[src/rtl/ft6_pkg.sv]
// Shared types and constants for the FT601/FT600 245-synchronous-FIFO write engine.
package ft6_pkg;

    // Write engine states
    typedef enum logic [1:0] {
        IDLE     = 2'd0,
        TXE_WAIT = 2'd1,
        WR_DATA  = 2'd2,
        GAP      = 2'd3
    } ft6_state_t;

    // Default number of wr_n-high cycles inserted after every burst
    localparam int FT6_GAP_DEFAULT = 2;

    // The only bus widths the FT600 (16) and FT601 (32) support
    localparam int FT6_WIDTH_NARROW = 16;
    localparam int FT6_WIDTH_WIDE   = 32;

    function automatic bit ft6_width_ok(input int width);
        return (width == FT6_WIDTH_NARROW) || (width == FT6_WIDTH_WIDE);
    endfunction

endpackage

[src/rtl/ft6_stream_writer_if.sv]
// Upstream valid/ready word stream feeding the FT6 write engine.
// master = sample packer side, slave = ft6_stream_writer side.
interface ft6_stream_writer_if #(
    parameter int DATA_W = 32,
    parameter int BE_W   = DATA_W / 8
);
    logic [DATA_W-1:0] s_data;
    logic [BE_W-1:0]   s_be;
    logic              s_last;
    logic              s_valid;
    logic              s_ready;

    modport master (output s_data, s_be, s_last, s_valid, input s_ready);
    modport slave  (input s_data, s_be, s_last, s_valid, output s_ready);
endinterface

[src/rtl/ft6_out_slot.sv]
// Single-word output register for the FT6 pads. A word stays here until the
// FT6 FIFO accepts it, so a word refused by TXE is replayed, never lost.
module ft6_out_slot #(
    parameter int DATA_W = 32,
    parameter int BE_W   = DATA_W / 8
) (
    input  logic              clk,
    input  logic              rst_n,
    input  logic              load,
    input  logic              clear,
    input  logic [DATA_W-1:0] load_data,
    input  logic [BE_W-1:0]   load_be,
    input  logic              load_last,
    output logic [DATA_W-1:0] data,
    output logic [BE_W-1:0]   be,
    output logic              last,
    output logic              valid
);

    // Load wins over clear; with neither the held word is kept for replay
    always_ff @(posedge clk or negedge rst_n) begin
        if (!rst_n) begin
            data  <= '0;
            be    <= '1;
            last  <= 1'b0;
            valid <= 1'b0;
        end else if (load) begin
            data  <= load_data;
            be    <= load_be;
            last  <= load_last;
            valid <= 1'b1;
        end else if (clear) begin
            valid <= 1'b0;
        end
    end

endmodule

[src/rtl/ft6_stream_writer.sv]
// FT601/FT600 245-synchronous-FIFO write engine: drains an upstream word
// stream onto the FT6 bus in bursts with lossless TXE back-pressure.
// Optional build macro FT6_TEST_PATTERN_EN adds a test_mode input that
// replaces the upstream stream with an incrementing byte pattern.
module ft6_stream_writer
    import ft6_pkg::*;
#(
    parameter int DATA_W    = 32,
    parameter int BE_W      = DATA_W / 8,
    parameter int BURST_MAX = 1024,
    parameter int GAP_CYC   = FT6_GAP_DEFAULT
) (
    input  logic                  ft6_clk,
    input  logic                  ft6_rst_n,
    input  logic                  enable,
    ft6_stream_writer_if.slave    s,
`ifdef FT6_TEST_PATTERN_EN
    input  logic                  test_mode,
`endif
    input  logic                  ft6_txe_n,
    output logic                  ft6_wr_n,
    output logic [DATA_W-1:0]     ft6_data,
    output logic [BE_W-1:0]       ft6_be,
    output logic                  ft6_data_oe,
    output logic                  busy,
    output logic [31:0]           words_sent,
    output logic [15:0]           stall_count
);

    localparam int BC_W = $clog2(BURST_MAX + 1);

    if (!ft6_width_ok(DATA_W)) begin : g_bad_width
        $error("ft6_stream_writer: DATA_W must be 16 or 32");
    end

    ft6_state_t        state;
    ft6_state_t        state_next;
    logic [BC_W-1:0]   burst_cnt;
    logic [15:0]       gap_cnt;

    logic              acc;
    logic              at_limit;
    logic              end_pending;
    logic              room;
    logic              load;
    logic              clear;
    logic              slot_valid_next;
    logic [DATA_W-1:0] load_data;
    logic [BE_W-1:0]   load_be;
    logic              load_last;

    logic [DATA_W-1:0] slot_data;
    logic [BE_W-1:0]   slot_be;
    logic              slot_last;
    logic              slot_valid;

`ifdef FT6_TEST_PATTERN_EN
    logic [7:0]        pat_cnt;
`endif

    ft6_out_slot #(
        .DATA_W (DATA_W),
        .BE_W   (BE_W)
    ) u_slot (
        .clk       (ft6_clk),
        .rst_n     (ft6_rst_n),
        .load      (load),
        .clear     (clear),
        .load_data (load_data),
        .load_be   (load_be),
        .load_last (load_last),
        .data      (slot_data),
        .be        (slot_be),
        .last      (slot_last),
        .valid     (slot_valid)
    );

    assign ft6_data = slot_data;
    assign ft6_be   = slot_valid ? slot_be : {BE_W{1'b1}};

    // Handshake, slot control and next state; a word that would end the burst blocks preloading
    always_comb begin
        acc         = ~ft6_wr_n & ~ft6_txe_n;
        at_limit    = (burst_cnt == BC_W'(BURST_MAX - 1));
        end_pending = slot_valid & (slot_last | at_limit);
        room        = (state == WR_DATA) & ~ft6_txe_n & enable
                    & (~slot_valid | acc) & ~end_pending;
`ifdef FT6_TEST_PATTERN_EN
        s.s_ready   = room & ~test_mode;
        load        = room & (test_mode | s.s_valid);
        load_data   = test_mode ? {BE_W{pat_cnt}} : s.s_data;
        load_be     = test_mode ? {BE_W{1'b1}} : s.s_be;
        load_last   = ~test_mode & s.s_last;
`else
        s.s_ready   = room;
        load        = room & s.s_valid;
        load_data   = s.s_data;
        load_be     = s.s_be;
        load_last   = s.s_last;
`endif
        clear           = acc & ~load;
        slot_valid_next = load | (slot_valid & ~acc);

        state_next = state;
        case (state)
            IDLE:     if (enable && !ft6_txe_n) state_next = TXE_WAIT;
            TXE_WAIT: state_next = WR_DATA;
            WR_DATA:  if (ft6_txe_n || (acc && (slot_last || at_limit)) ||
                          (!enable && !slot_valid)) state_next = GAP;
            GAP:      if (gap_cnt == 16'(GAP_CYC - 1)) state_next = IDLE;
            default:  state_next = IDLE;
        endcase
    end

    // FSM with registered bus strobe, pad drive enable and busy flag
    always_ff @(posedge ft6_clk or negedge ft6_rst_n) begin
        if (!ft6_rst_n) begin
            state       <= IDLE;
            ft6_wr_n    <= 1'b1;
            ft6_data_oe <= 1'b0;
            busy        <= 1'b0;
            burst_cnt   <= '0;
            gap_cnt     <= '0;
        end else begin
            state       <= state_next;
            ft6_wr_n    <= ~((state_next == WR_DATA) & slot_valid_next);
            ft6_data_oe <= (state_next != IDLE);
            busy        <= (state_next != IDLE);
            if (state_next == TXE_WAIT) begin
                burst_cnt <= '0;
            end else if (acc) begin
                burst_cnt <= burst_cnt + BC_W'(1);
            end
            gap_cnt     <= (state == GAP) ? gap_cnt + 16'd1 : 16'd0;
        end
    end

    // Status counters: accepted words (wrapping) and TXE-ended bursts (saturating)
    always_ff @(posedge ft6_clk or negedge ft6_rst_n) begin
        if (!ft6_rst_n) begin
            words_sent  <= '0;
            stall_count <= '0;
        end else begin
            if (acc) begin
                words_sent <= words_sent + 32'd1;
            end
            if ((state == WR_DATA) && ft6_txe_n && (stall_count != 16'hFFFF)) begin
                stall_count <= stall_count + 16'd1;
            end
        end
    end

`ifdef FT6_TEST_PATTERN_EN
    // Pattern byte advances each time a pattern word enters the slot
    always_ff @(posedge ft6_clk or negedge ft6_rst_n) begin
        if (!ft6_rst_n) begin
            pat_cnt <= '0;
        end else if (load && test_mode) begin
            pat_cnt <= pat_cnt + 8'd1;
        end
    end
`endif

endmodule

[src/flat_wrapper.sv]
// flat-port wrapper written by rule: the top's interface ports become plain ports
module ft6_stream_writer_flat import ft6_pkg::*;
#(
    parameter int DATA_W    = 32,
    parameter int BE_W      = DATA_W / 8,
    parameter int BURST_MAX = 1024,
    parameter int GAP_CYC   = FT6_GAP_DEFAULT
)
  (ft6_clk, ft6_rst_n, enable, ft6_txe_n, ft6_wr_n, ft6_data, ft6_be, ft6_data_oe, busy, words_sent, stall_count, s_s_data, s_s_be, s_s_last, s_s_valid, s_s_ready);
  ft6_stream_writer_if #(.DATA_W(DATA_W), .BE_W(BE_W)) s_i ();
  input  logic ft6_clk;
  input  logic ft6_rst_n;
  input  logic enable;
  input  logic ft6_txe_n;
  output logic ft6_wr_n;
  output logic [DATA_W-1:0] ft6_data;
  output logic [BE_W-1:0] ft6_be;
  output logic ft6_data_oe;
  output logic busy;
  output logic [31:0] words_sent;
  output logic [15:0] stall_count;
  input wire logic [$bits(s_i.s_data)-1:0] s_s_data;
  input wire logic [$bits(s_i.s_be)-1:0] s_s_be;
  input wire logic [$bits(s_i.s_last)-1:0] s_s_last;
  input wire logic [$bits(s_i.s_valid)-1:0] s_s_valid;
  output wire logic [$bits(s_i.s_ready)-1:0] s_s_ready;
  assign s_i.s_data = s_s_data;
  assign s_i.s_be = s_s_be;
  assign s_i.s_last = s_s_last;
  assign s_i.s_valid = s_s_valid;
  assign s_s_ready = s_i.s_ready;
  ft6_stream_writer #(.DATA_W(DATA_W), .BE_W(BE_W), .BURST_MAX(BURST_MAX), .GAP_CYC(GAP_CYC)) u_core (.ft6_clk(ft6_clk), .ft6_rst_n(ft6_rst_n), .enable(enable), .s(s_i), .ft6_txe_n(ft6_txe_n), .ft6_wr_n(ft6_wr_n), .ft6_data(ft6_data), .ft6_be(ft6_be), .ft6_data_oe(ft6_data_oe), .busy(busy), .words_sent(words_sent), .stall_count(stall_count));
endmodule
[config.mk]
export PLATFORM = ihp-sg13g2
export DESIGN_NAME = ft6_stream_writer_flat
export DESIGN_NICKNAME = d
export VERILOG_FILES = /design/src/rtl/ft6_pkg.sv /design/src/rtl/ft6_stream_writer_if.sv /design/src/rtl/ft6_out_slot.sv /design/src/rtl/ft6_stream_writer.sv /design/src/flat_wrapper.sv
export SDC_FILE = /design/constraint.sdc
export NUM_CORES = 1
export LEC_CHECK = 0
export BUFFER_PORTS_ARGS = -buffer_cell sg13g2_buf_2
export CORE_ASPECT_RATIO = 1.25
export CORE_MARGIN = 25
export CORE_UTILIZATION = 55
export CTS_CLUSTER_SIZE = 8
export DETAILED_ROUTE_END_ITERATION = 12
export PLACE_DENSITY = 0.83
export REMOVE_ABC_BUFFERS = 1
export SYNTH_ARGS = -nofsm -noshare
export SYNTH_HDL_FRONTEND = slang
export SYNTH_SLANG_ARGS = --single-unit
[constraint.sdc]
create_clock -name ft6_clk -period 2.1 [get_ports ft6_clk]
set_input_delay 0.525 -clock ft6_clk [delete_from_list [all_inputs] [get_ports ft6_clk]]
set_output_delay 0.525 -clock ft6_clk [all_outputs]
set_load 0.005 [all_outputs]
Yosys cells after proc, flatten, opt, wreduce, memory -nomap -nowiden:

Cells that the tools add are included.

* output and inout port bits: 88
* bits of input ports: 42
* word-level logic and storage cells: 68
* register bits: 117

* equal/unequal tests: 8
* mux-type cells: 10
* bitwise operators: 20
* add/subtract/negate cells: 4
* reductions and logical operators: 15

Operators with widths (number)
* $add 16x1->16 const B: 2
* $add 32x1->32 const B: 1
* $mux 11: 2
* $eq 16x1->1 const B: 1
* $mux 16: 1
* $ne 16x16->1 const B: 1
* $add 11x1->11 const B: 1
* $eq 11x10->1 const B: 1
* $and 1x1->1: 10
* $pmux 2 s4: 1
* $not 1->1: 7
* $eq 2x2->1 const B: 3
* $mux 2: 3
* $reduce_bool 2->1: 3
* $logic_and 1x1->1: 5
* $eq 2x1->1 const B: 2
* $mux 4: 1
* $logic_not 1->1: 3
* $logic_or 1x1->1: 3
* $or 1x1->1: 3
* $logic_not 2->1: 1
* $mux 1: 2

Longest topological paths before layout:

Gate-level depths: netlist of the first run.

* depth after elaboration: 10
* gate-level depth with buffers: 9
* gate-level depth less buffers: 4

By module:

From an unflattened synthesis of the first run, not the netlist that was laid out.

* cells, all modules: 436
* area total of the unflattened synthesis: 9407.6 um^2

By module, submodules not included
* ft6_stream_writer: instances 1, area each 6611.6 um^2, cells an instance 346, sequential area each 3870.1 um^2
* ft6_out_slot: instances 1, area each 2796.0 um^2, cells an instance 90, sequential area each 1861.6 um^2

Worst setup path after synthesis of the first run:

OpenSTA, ideal clock, no wires.

* path kind: input -> register
* start point: in ft6_txe_n
* end point: reg u_core.words_sent[21]
* buffers on the path: 3
* required time: 1976 ps
* arrival: 1268 ps
* setup time: 124 ps
* cell stages on the path: 7
* setup slack: 708 ps
* path through: nor2b_1 buf_2 nand3_1 buf_2 buf_4 nor4_1 xor2_1

* longest elaborated chain between the ends: 2

RTL lines
* start: declaration: RTL line flat_wrapper.sv:14 `input logic ft6_txe_n;`
* $not 1->1: RTL line ft6_stream_writer.sv:83 `acc = ~ft6_wr_n & ~ft6_txe_n;`
* $and 1x1->1: RTL line ft6_stream_writer.sv:83
* end signal: assignment: RTL line ft6_stream_writer.sv:145 `words_sent <= words_sent + 32'd1;`
* end: declaration: RTL line ft6_stream_writer.sv:26 `output logic [31:0] words_sent,`

Every way passes these cells.
A chain may end at the register's enable or synchronous reset.

Final worst setup path of the first run:

* start point: reg u_core.burst_cnt[0]
* end point: out s_s_ready

* longest elaborated chain between the ends: 5

RTL lines
* start: declaration: RTL line ft6_stream_writer.sv:38 `logic [BC_W-1:0] burst_cnt;`
* start signal: assignment: RTL line ft6_stream_writer.sv:132 `burst_cnt <= burst_cnt + BC_W'(1);`
* $eq 11x10->1: RTL line ft6_stream_writer.sv:84 `at_limit = (burst_cnt == BC_W'(BURST_MAX - 1));`
* $or 1x1->1: RTL line ft6_stream_writer.sv:85 `end_pending = slot_valid & (slot_last | at_limit);`
* $and 1x1->1: RTL line ft6_stream_writer.sv:85
* $not 1->1: RTL line ft6_stream_writer.sv:87 `& (~slot_valid | acc) & ~end_pending;`
* $and 1x1->1: RTL line ft6_stream_writer.sv:87
* end: declaration: RTL line flat_wrapper.sv:26 `output wire logic [$bits(s_i.s_ready)-1:0] s_s_ready;`

Every way passes these cells.

==> run metrics, run 1 <==
RR Endpoint=u_core.u_slot.data[27]; number of global-route vias before repair=roughly 4200; Placed Instances=610; final setup fails=0; WL/cell=29.3 um; Worst slew margin=85.2%; HPWL Detailed=14000 um; Layout Nets=703; Max VDD drop=0.00651 V; status=finished, violations left; Min Hold Slack=0.293 ns; Min-Delay Path Class=reg -> reg; post-CTS sizing=0; row count=39; max-fanout violation count=1; CTS Buf Count=between 40 and 50; number of antenna violations at the first check in global routing=0; Data required, critical path=1.57 ns; initial core utilization=55.8%; CORE AREA=between 15000 and 20000 sq um; die area=33600 sq um; average size of a mapped cell=20.4 sq um; Port Buffers=129; critical path type=reg -> out; Worst Setup Start Kind=flip-flop; main area contributors after synthesis=dfrbpq_1 (59%), mux2_1 (7.3%), xor2_1 (5.4%), xnor2_1 (4.0%), nor2_1 (3.1%); GRT Total Usage=between 7 and 8%; Post-Syn Area=9760 sq um; Setup Skew=between 0.008 and 0.009 ns; CP max FO=6; leakage power=426 nW; CTS tree=built; critical path data arrival time=1.39 ns; Non-Filler Instances=670; gp weighted congestion=approximately 0.58; CP endpoint=s_s_ready; Setup Buffers After CTS=0; pre-CTS setup slack=0.290 ns; worst slew pin tran=about 0.37 ns; cts-stage hold buffer count=0; sequential share of the synthesized area=58.7%; Residual DRC=0; detailed-route vias per instance=6.17; number of diodes=0; CP startpoint=u_core.burst_cnt[0]; Max Clock Freq=521 MHz; first-pass GRT wire length=between 20000 and 30000 um; max-cap viol count=0; via count=4136; IO Pins=130; DIE WIDTH=approximately 170 um; clock sinks=117; Register-to-Register Setup Slack=0.47 ns; n_taps=0; clock slew seen by the registers of the worst setup and hold paths=0.02 ns; 1st-iter DRT viols=297; post-synth cell types=30; Final Hold Vio Count=0; worst skew pair latency=0.36 ns; PD cells=649 nW/um^2; reg2reg start=u_core.burst_cnt[0]; Mapped Cells=478; Synth top area share=58.7%; maximum level of the CTS H-tree=5; kind of end point of the critical path=output pin; period utilization=just over 90%; final WL=19600 um; Layout Area Growth over Synthesis=26.8%; grt total ovfl=0; R2R cell count=6; Max clock buf depth=3; largest net degree at the start of global routing=17; Slew Viols, Final=0; Crit path largest cell delay=between 0.3 and 0.4 ns; Yosys warnings=1; Final min period=1.92 ns; ANT nets after route=0; CTS root buffer=buf_8; First-pass DRT Iterations=4; flops & latches, synth=117; layout cell share with drive strength beyond 1=27.3%; final worst setup slack=0.181 ns; worst path cell trace=nand4_1 > or4_1 > and3_1 > buf_2; Synth area leader=dfrbpq_1; Die H=199 um; CP max-delay cell=nand4_1; failing checks=fanout limit; RSZ-0062 raised after global routing=no; fin util=a little over two thirds
-- registers in the layout (all words and copies together), names as in the netlist --
signal	cells
u_core.u_slot.be	4
u_core.u_slot.data	32
u_core.stall_count	16
u_core.u_slot.last	1
u_core.burst_cnt	11
u_core.u_slot.valid	1
u_core.ft6_data_oe	1
u_core.words_sent	32
u_core.ft6_wr_n	1
u_core.gap_cnt	16
u_core.state	2
-- cells in the mapped netlist --
cell / n
a22oi_1: 2
xnor2_1: 27
o21ai_1: 7
and2_1: 5
nor2_1: 42
buf_1: 12
buf_16: 2
nand2_1: 35
xor2_1: 36
nor4_1: 25
mux2_1: 39
nand4_1: 22
nand2b_1: 5
nand3b_1: 2
nor3_1: 17
and4_1: 7
buf_2: 14
nand3_1: 17
or2_1: 1
nor2b_1: 1
or4_1: 3
inv_1: 22
buf_8: 3
or3_1: 1
buf_4: 1
a21oi_1: 7
a21o_1: 1
dfrbpq_1: 117
and3_1: 4
nor2_2: 1
-- critical path, delay by kind of cell (launching register included) --
kind	cells	cell delay [ns]
buffers and inverters	1	0.08
DFF	1	0.24
and+or+nand+nor	3	0.72
-- worst min-delay path by stage --
| stage | from | endpoint | slack, ns | depth (start not counted) |
|---|---|---|---|---|
| floorplan | u_core.words_sent[31] | u_core.words_sent[31] | 0.26 | 1 |
| global placement | u_core.words_sent[31] | u_core.words_sent[31] | 0.27 | 1 |
| detailed placement | u_core.words_sent[31] | u_core.words_sent[31] | 0.28 | 1 |
| CTS | u_core.stall_count[11] | u_core.stall_count[11] | 0.29 | 1 |
| global route | u_core.words_sent[27] | u_core.words_sent[27] | 0.31 | 1 |
| finish | u_core.words_sent[25] | u_core.words_sent[25] | 0.29 | 1 |
-- logic make-up (layout without fill, tap and decap cells) --
family                 Yosys count  count (layout)  synth area share, %
AO/OA/AOI/OAI                   17              17                 1.65
XOR/XNOR                        63              63                 9.37
AND/OR/NAND/NOR                188             188                 17.8
flip-flops                     117             117                 58.7
multiplexers                    39              39                 7.25
buffers and inverters           54             246                 5.23
-- area by class of cell --
cell class                 instances  area (sq um)
inverter                          22           120
timing repair buffer             164          1440
clock buffer                      49          1500
fill                             721          5110
sequential                       117          5730
clock inverter                    11          59.9
multi-input combinational        307          3520
-- per-stage QoR --
stage | setup TNS [ns] | power, mW | instance area (sq um)
CTS | 0 | 8.08 | 12400
global route | 0 | 8.32 | 12400
finish | 0 | 8.02 | 12400
floorplan | -26.55 | 4.34 | 9370
detailed placement | 0 | 4.91 | 10800
global placement | 0 | 4.86 | 10800
-- layer usage --
layer,vias to the layer above,GRT usage (%),wire [um]
Metal1,2108,-,-
Metal2,1944,20.7,10700
Metal3,84,11.8,8470
Metal4,0,0,416
Metal5,-,0,0
-- power by group --
part | internal [mW] | switching, mW
Sequential | 3.68 | 0.252
Combinational | 0.520 | 0.421
Clock | 2.27 | 0.881
-- cells in the final DEF (no fill, tap or decap), types with 2 or more instances in the layout --
cell,Yosys,final
a21oi_1,7,7
a22oi_1,2,2
and2_1,5,5
and3_1,4,4
and4_1,7,7
buf_1,12,31
buf_16,2,16
buf_2,14,132
buf_8,3,33
dfrbpq_1,117,117
inv_1,22,33
mux2_1,39,39
nand2_1,35,35
nand2b_1,5,5
nand3_1,17,17
nand3b_1,2,2
nand4_1,22,22
nor2_1,42,42
nor3_1,17,17
nor4_1,25,25
o21ai_1,7,7
or4_1,3,3
xnor2_1,27,27
xor2_1,36,36
Power figures use the tool's default switching activity.
==> run 2: changes to the inputs <==
REMOVE_ABC_BUFFERS = unset   (was 1)
==> run metrics, run 2 (synthesized netlist as in run 1, its figures left out) <==
number of global-route vias before repair=4255; number of antenna violations at the first check in global routing=0; clock slew seen by the registers of the worst setup and hold paths=0.02 ns; HPWL Detailed=14200 um; Final Hold Vio Count=0; Seq pwr share=49.1%; Port Buffers=around 130; Max VDD drop=0.0107 V; GRT Total Usage=7.69%; fillers=724; n_taps=0; Layout Nets=706; max-fanout violation count=1; clock sinks=117; layout cell share with drive strength beyond 1=about a quarter; total negative slack=0 ns; multi-input logic area=3520 sq um; largest registers=u_core.u_slot.data: 32 flops, u_core.words_sent: 32 flops; CTS root buffer=buf_8; critical path data arrival time=1.32 ns; Slew Viols, Final=0; Final min period=1.84 ns; failing checks=fanout limit; via count=4132; Die H=199 um; Comb pwr share=11.8%; First-pass DRT Iterations=4; WL/cell=28.3 um; row count=39; cts-stage hold buffer count=0; DP Area=10800 sq um; sequential cell area=5730 sq um; Net Sw Frac=19.0%; Layout Area Growth over Synthesis=26.8%; gp weighted congestion=0.574; Post-Syn Nets=520; Setup Buffers After CTS=0; Min-Delay Path Class=reg -> reg; highest-count cells in the layout ignoring fill and taps=buf_2 (129), dfrbpq_1 (117), nor2_1 (42); status=finished, violations left; ANT nets after route=0; Internal=roughly 6.5 mW; Clk network pwr share=between 30% and 40%; critical path type=reg -> out; post-CTS sizing=0; die area=33600 sq um; worst skew pair latency=0.36 ns; Residual DRC=0; 1st-iter DRT viols=219; Min Hold Slack=about 0.29 ns; final non-filler cell area=12400 sq um; maximum level of the CTS H-tree=5; detailed-route vias per instance=roughly 6.1; final WL=around 19000 um; CORE AREA=between 15000 and 20000 sq um; DIE WIDTH=169 um; period utilization=87.7%; RSZ-0062 raised after global routing=no; initial core utilization=55.8%; P_sw=1.52 mW; Worst slew margin=between 80% and 90%; Setup Skew=about 0.0078 ns; largest net degree at the start of global routing=17; CP max FO=5; Worst Setup Start Kind=flip-flop; max-cap viol count=0; commonest non-fill, non-tap cell in the layout=buf_2; number of diodes=0; final setup fails=0; CTS tree=built; grt total ovfl=0; Data required, critical path=1.57 ns; worst slew pin tran=roughly 0.45 ns; CTS Buf Count=49; Max Clock Freq=around 540 MHz; kind of end point of the critical path=output pin; Max clock buf depth=3; first-pass GRT wire length=about 30000 um; IO Pins=130; PD cells=between 600 and 700 nW/um^2; leakage power=426 nW
[run 2: cell types whose count changed in the layout (fill, tap and decap cells not counted)]
cell   before  now
buf_1      31   38
buf_2     132  129
buf_4       1    0
[run 2: final cells by class]
cell class	count	area share (%)
flip-flops and latches	117	46.3
multi-input cells	307	28.4
clock buffers	49	12.2
repair buffers	167	11.7
inverters	22	0.967
clock inverters	11	0.484
[run 2: final timing paths]
kind | cells past startpoint | start | slack [ns] | end
worst max register to register | 6 | u_core.burst_cnt[5] | 0.47 | u_core.u_slot.data[22]
worst min register to register | 1 | u_core.words_sent[1] | 0.29 | u_core.words_sent[1]
worst min-delay path | 1 | u_core.words_sent[1] | 0.29 | u_core.words_sent[1]
worst max-delay path | 4 | u_core.burst_cnt[5] | 0.26 | s_s_ready
max in group asynchronous | 3 | ft6_rst_n | 1.11 | u_core.stall_count[2]
min in group asynchronous | 1 | ft6_rst_n | 0.43 | u_core.u_slot.valid
[run 2: power by group through the flow]
stage               logic, mW  registers [mW]  clock network, mW
finish                  0.940            3.92               3.12
global placement        0.926            3.93                  0
global route             1.04            3.98               3.27
floorplan               0.524            3.86                  0
CTS                     0.960            3.93               3.15
detailed placement      0.955            3.95                  0
[run 2: layer usage]
metal   wire, um  global-route usage, %  vias to the layer above  share of wire [%]
Metal4       446                      0                        0                2.3
Metal5         0                      0                        -                  0
Metal3      8370                   11.7                      104                 44
Metal1         -                      -                     2123                  -
Metal2     10200                   20.0                     1905                 54
[run 2: worst max-delay path, stage by stage, from the launching register on]
cell and delay, ns:
dfrbpq_1 0.22, nand4_1 0.29, or4_1 0.28, and3_1 0.09
buf_2 0.08
[run 2: stage by stage]
step | total power [mW] | setup WS, ns | util, % | cells
after global routing | 8.29 | 0.177 | 70.8 | 673
after floorplan | 4.39 | 0.708 | - | 478
after global placement | 4.85 | 0.372 | 61.9 | 613
final | 7.98 | 0.258 | 70.8 | 673
after detailed placement | 4.90 | 0.242 | 61.9 | 613
after CTS | 8.04 | 0.246 | 70.8 | 673
==> run 3: changes to the inputs <==
--- a/config.mk
+++ b/config.mk
@@ -10,6 +10,6 @@
 export CORE_MARGIN = 25
-export CORE_UTILIZATION = 55
+export CORE_UTILIZATION = 54
 export CTS_CLUSTER_SIZE = 8
 export DETAILED_ROUTE_END_ITERATION = 12
-export PLACE_DENSITY = 0.83
+export PLACE_DENSITY = 0.92
 export SYNTH_ARGS = -nofsm -noshare
==> constraint.sdc (replaced) <==
create_clock -name ft6_clk -period 2.11 [get_ports ft6_clk]
set_input_delay 0.5275 -clock ft6_clk [delete_from_list [all_inputs] [get_ports ft6_clk]]
set_output_delay 0.5275 -clock ft6_clk [all_outputs]
set_load 0.01 [all_outputs]
==> run metrics, run 3 (synthesized netlist as in run 1, its figures left out) <==
status=finished, violations left; failing checks=fanout limit; Metal3 Wirelength=8060 um; final WL=19600 um; Data required, critical path=1.58 ns; worst skew pair latency=approximately 0.36 ns; Worst Setup Start Kind=flip-flop; ANT nets after route=0; largest registers=u_core.u_slot.data: 32 flops, u_core.words_sent: 32 flops; period utilization=90.9%; gp weighted congestion=just under 0.6; via count=roughly 4200; leakage power=436 nW; Final Hold Vio Count=0; total negative slack=0 ns; final setup fails=0; initial core utilization=55.4%; DP Area=10800 sq um; Min-Delay Path Class=reg -> reg; 1st-iter DRT viols=252; Worst slew margin=82.6%; post-CTS sizing=0; number of antenna violations at the first check in global routing=0; Layout Area Growth over Synthesis=27.0%; die area=approximately 34000 sq um; clock slew seen by the registers of the worst setup and hold paths=roughly 0.02 ns; Layout Nets=708; Die H=200 um; commonest non-fill, non-tap cell in the layout=buf_2; Final min period=between 1.5 and 2 ns; CORE AREA=17600 sq um; GRT Total Usage=7.92%; Max clock buf depth=3; wl on Metal2=10800 um; Max Clock Freq=around 520 MHz; clock sinks=117; layout cell share with drive strength beyond 1=a little over a quarter; row count=39; max-cap viol count=0; CTS tree=built; worst slew pin tran=0.437 ns; PD cells=649 nW/um^2; RSZ-0062 raised after global routing=no; critical path data arrival time=1.39 ns; Port Buffers=129; Max VDD drop=0.00520 V; critical path type=reg -> out; number of diodes=0; Setup Buffers After CTS=0; max-fanout violation count=1; Residual DRC=0; final non-filler cell area=roughly 12000 sq um; Setup Skew=0.0115 ns; largest net degree at the start of global routing=17; detailed-route vias per instance=~6.2; WL/cell=29.1 um; first-pass GRT wire length=30500 um; grt total ovfl=0; CTS root buffer=buf_8; number of global-route vias before repair=about 4300; highest-count cells in the layout ignoring fill and taps=buf_2 (131), dfrbpq_1 (117), nor2_1 (42); HPWL Detailed=14700 um; Post-Syn Nets=520; CP max FO=6; cts-stage hold buffer count=0; Min Hold Slack=0.282 ns; DIE WIDTH=170 um; IO Pins=130; CTS Buf Count=49; First-pass DRT Iterations=4; maximum level of the CTS H-tree=5; Slew Viols, Final=0; n_taps=0; kind of end point of the critical path=output pin; Metal4 WL post-DR=just under 800 um
==> run 3: changes by cell type in the layout (fill, tap and decap cells not counted) <==
cell   change
buf_2      +2
==> run 3: per-stage QoR <==
step,util [%],total power [mW],cells,worst slack (ns)
after floorplan,-,4.44,478,0.715
after global placement,61.5,4.90,615,0.454
after detailed placement,61.5,4.97,615,0.409
after CTS,70.4,8.11,675,0.194
after global routing,70.4,8.35,675,0.114
final,70.4,8.05,675,0.192
==> run 3: worst max-delay path: stages, from the launching register on <==
cell	delay, ns
dfrbpq_1	0.24
nand4_1	0.32
or4_1	0.28
and3_1	0.11
buf_2	0.09
==> run 3: layer usage <==
metal | vias to the layer above | part of all wire (%) | GRT usage, %
Metal1 | 2117 | - | -
Metal2 | 1916 | 55 | 21.0
Metal3 | 130 | 41 | 11.4
Metal4 | 2 | 4.0 | 0.400
Metal5 | - | 0.0051 | 0
==> run 3: path summary, 6_finish.rpt <==
kind | start | to | slack (ns) | depth (start not counted)
worst min register to register | u_core.words_sent[31] | u_core.words_sent[31] | 0.28 | 1
max in group asynchronous | ft6_rst_n | u_core.words_sent[24] | 1.11 | 4
worst min-delay path | u_core.words_sent[31] | u_core.words_sent[31] | 0.28 | 1
min in group asynchronous | ft6_rst_n | u_core.words_sent[0] | 0.51 | 2
worst max register to register | u_core.burst_cnt[0] | u_core.u_slot.data[19] | 0.50 | 6
worst max-delay path | u_core.burst_cnt[0] | s_s_ready | 0.19 | 4
==> run 3: final cells by class <==
class | instances | area (sq um)
clock buffer | 49 | 1500
clock inverter | 11 | 59.9
fill | 724 | 5220
inverter | 22 | 120
multi-input combinational | 307 | 3520
sequential | 117 | 5730
timing repair buffer | 169 | 1460
==> run 3: report_power, final <==
part	internal (mW)	switching (mW)	total, mW
clock network	2.26	0.851	3.11
registers	3.66	0.252	3.92
logic	0.521	0.506	1.03
total	6.44	1.61	8.05
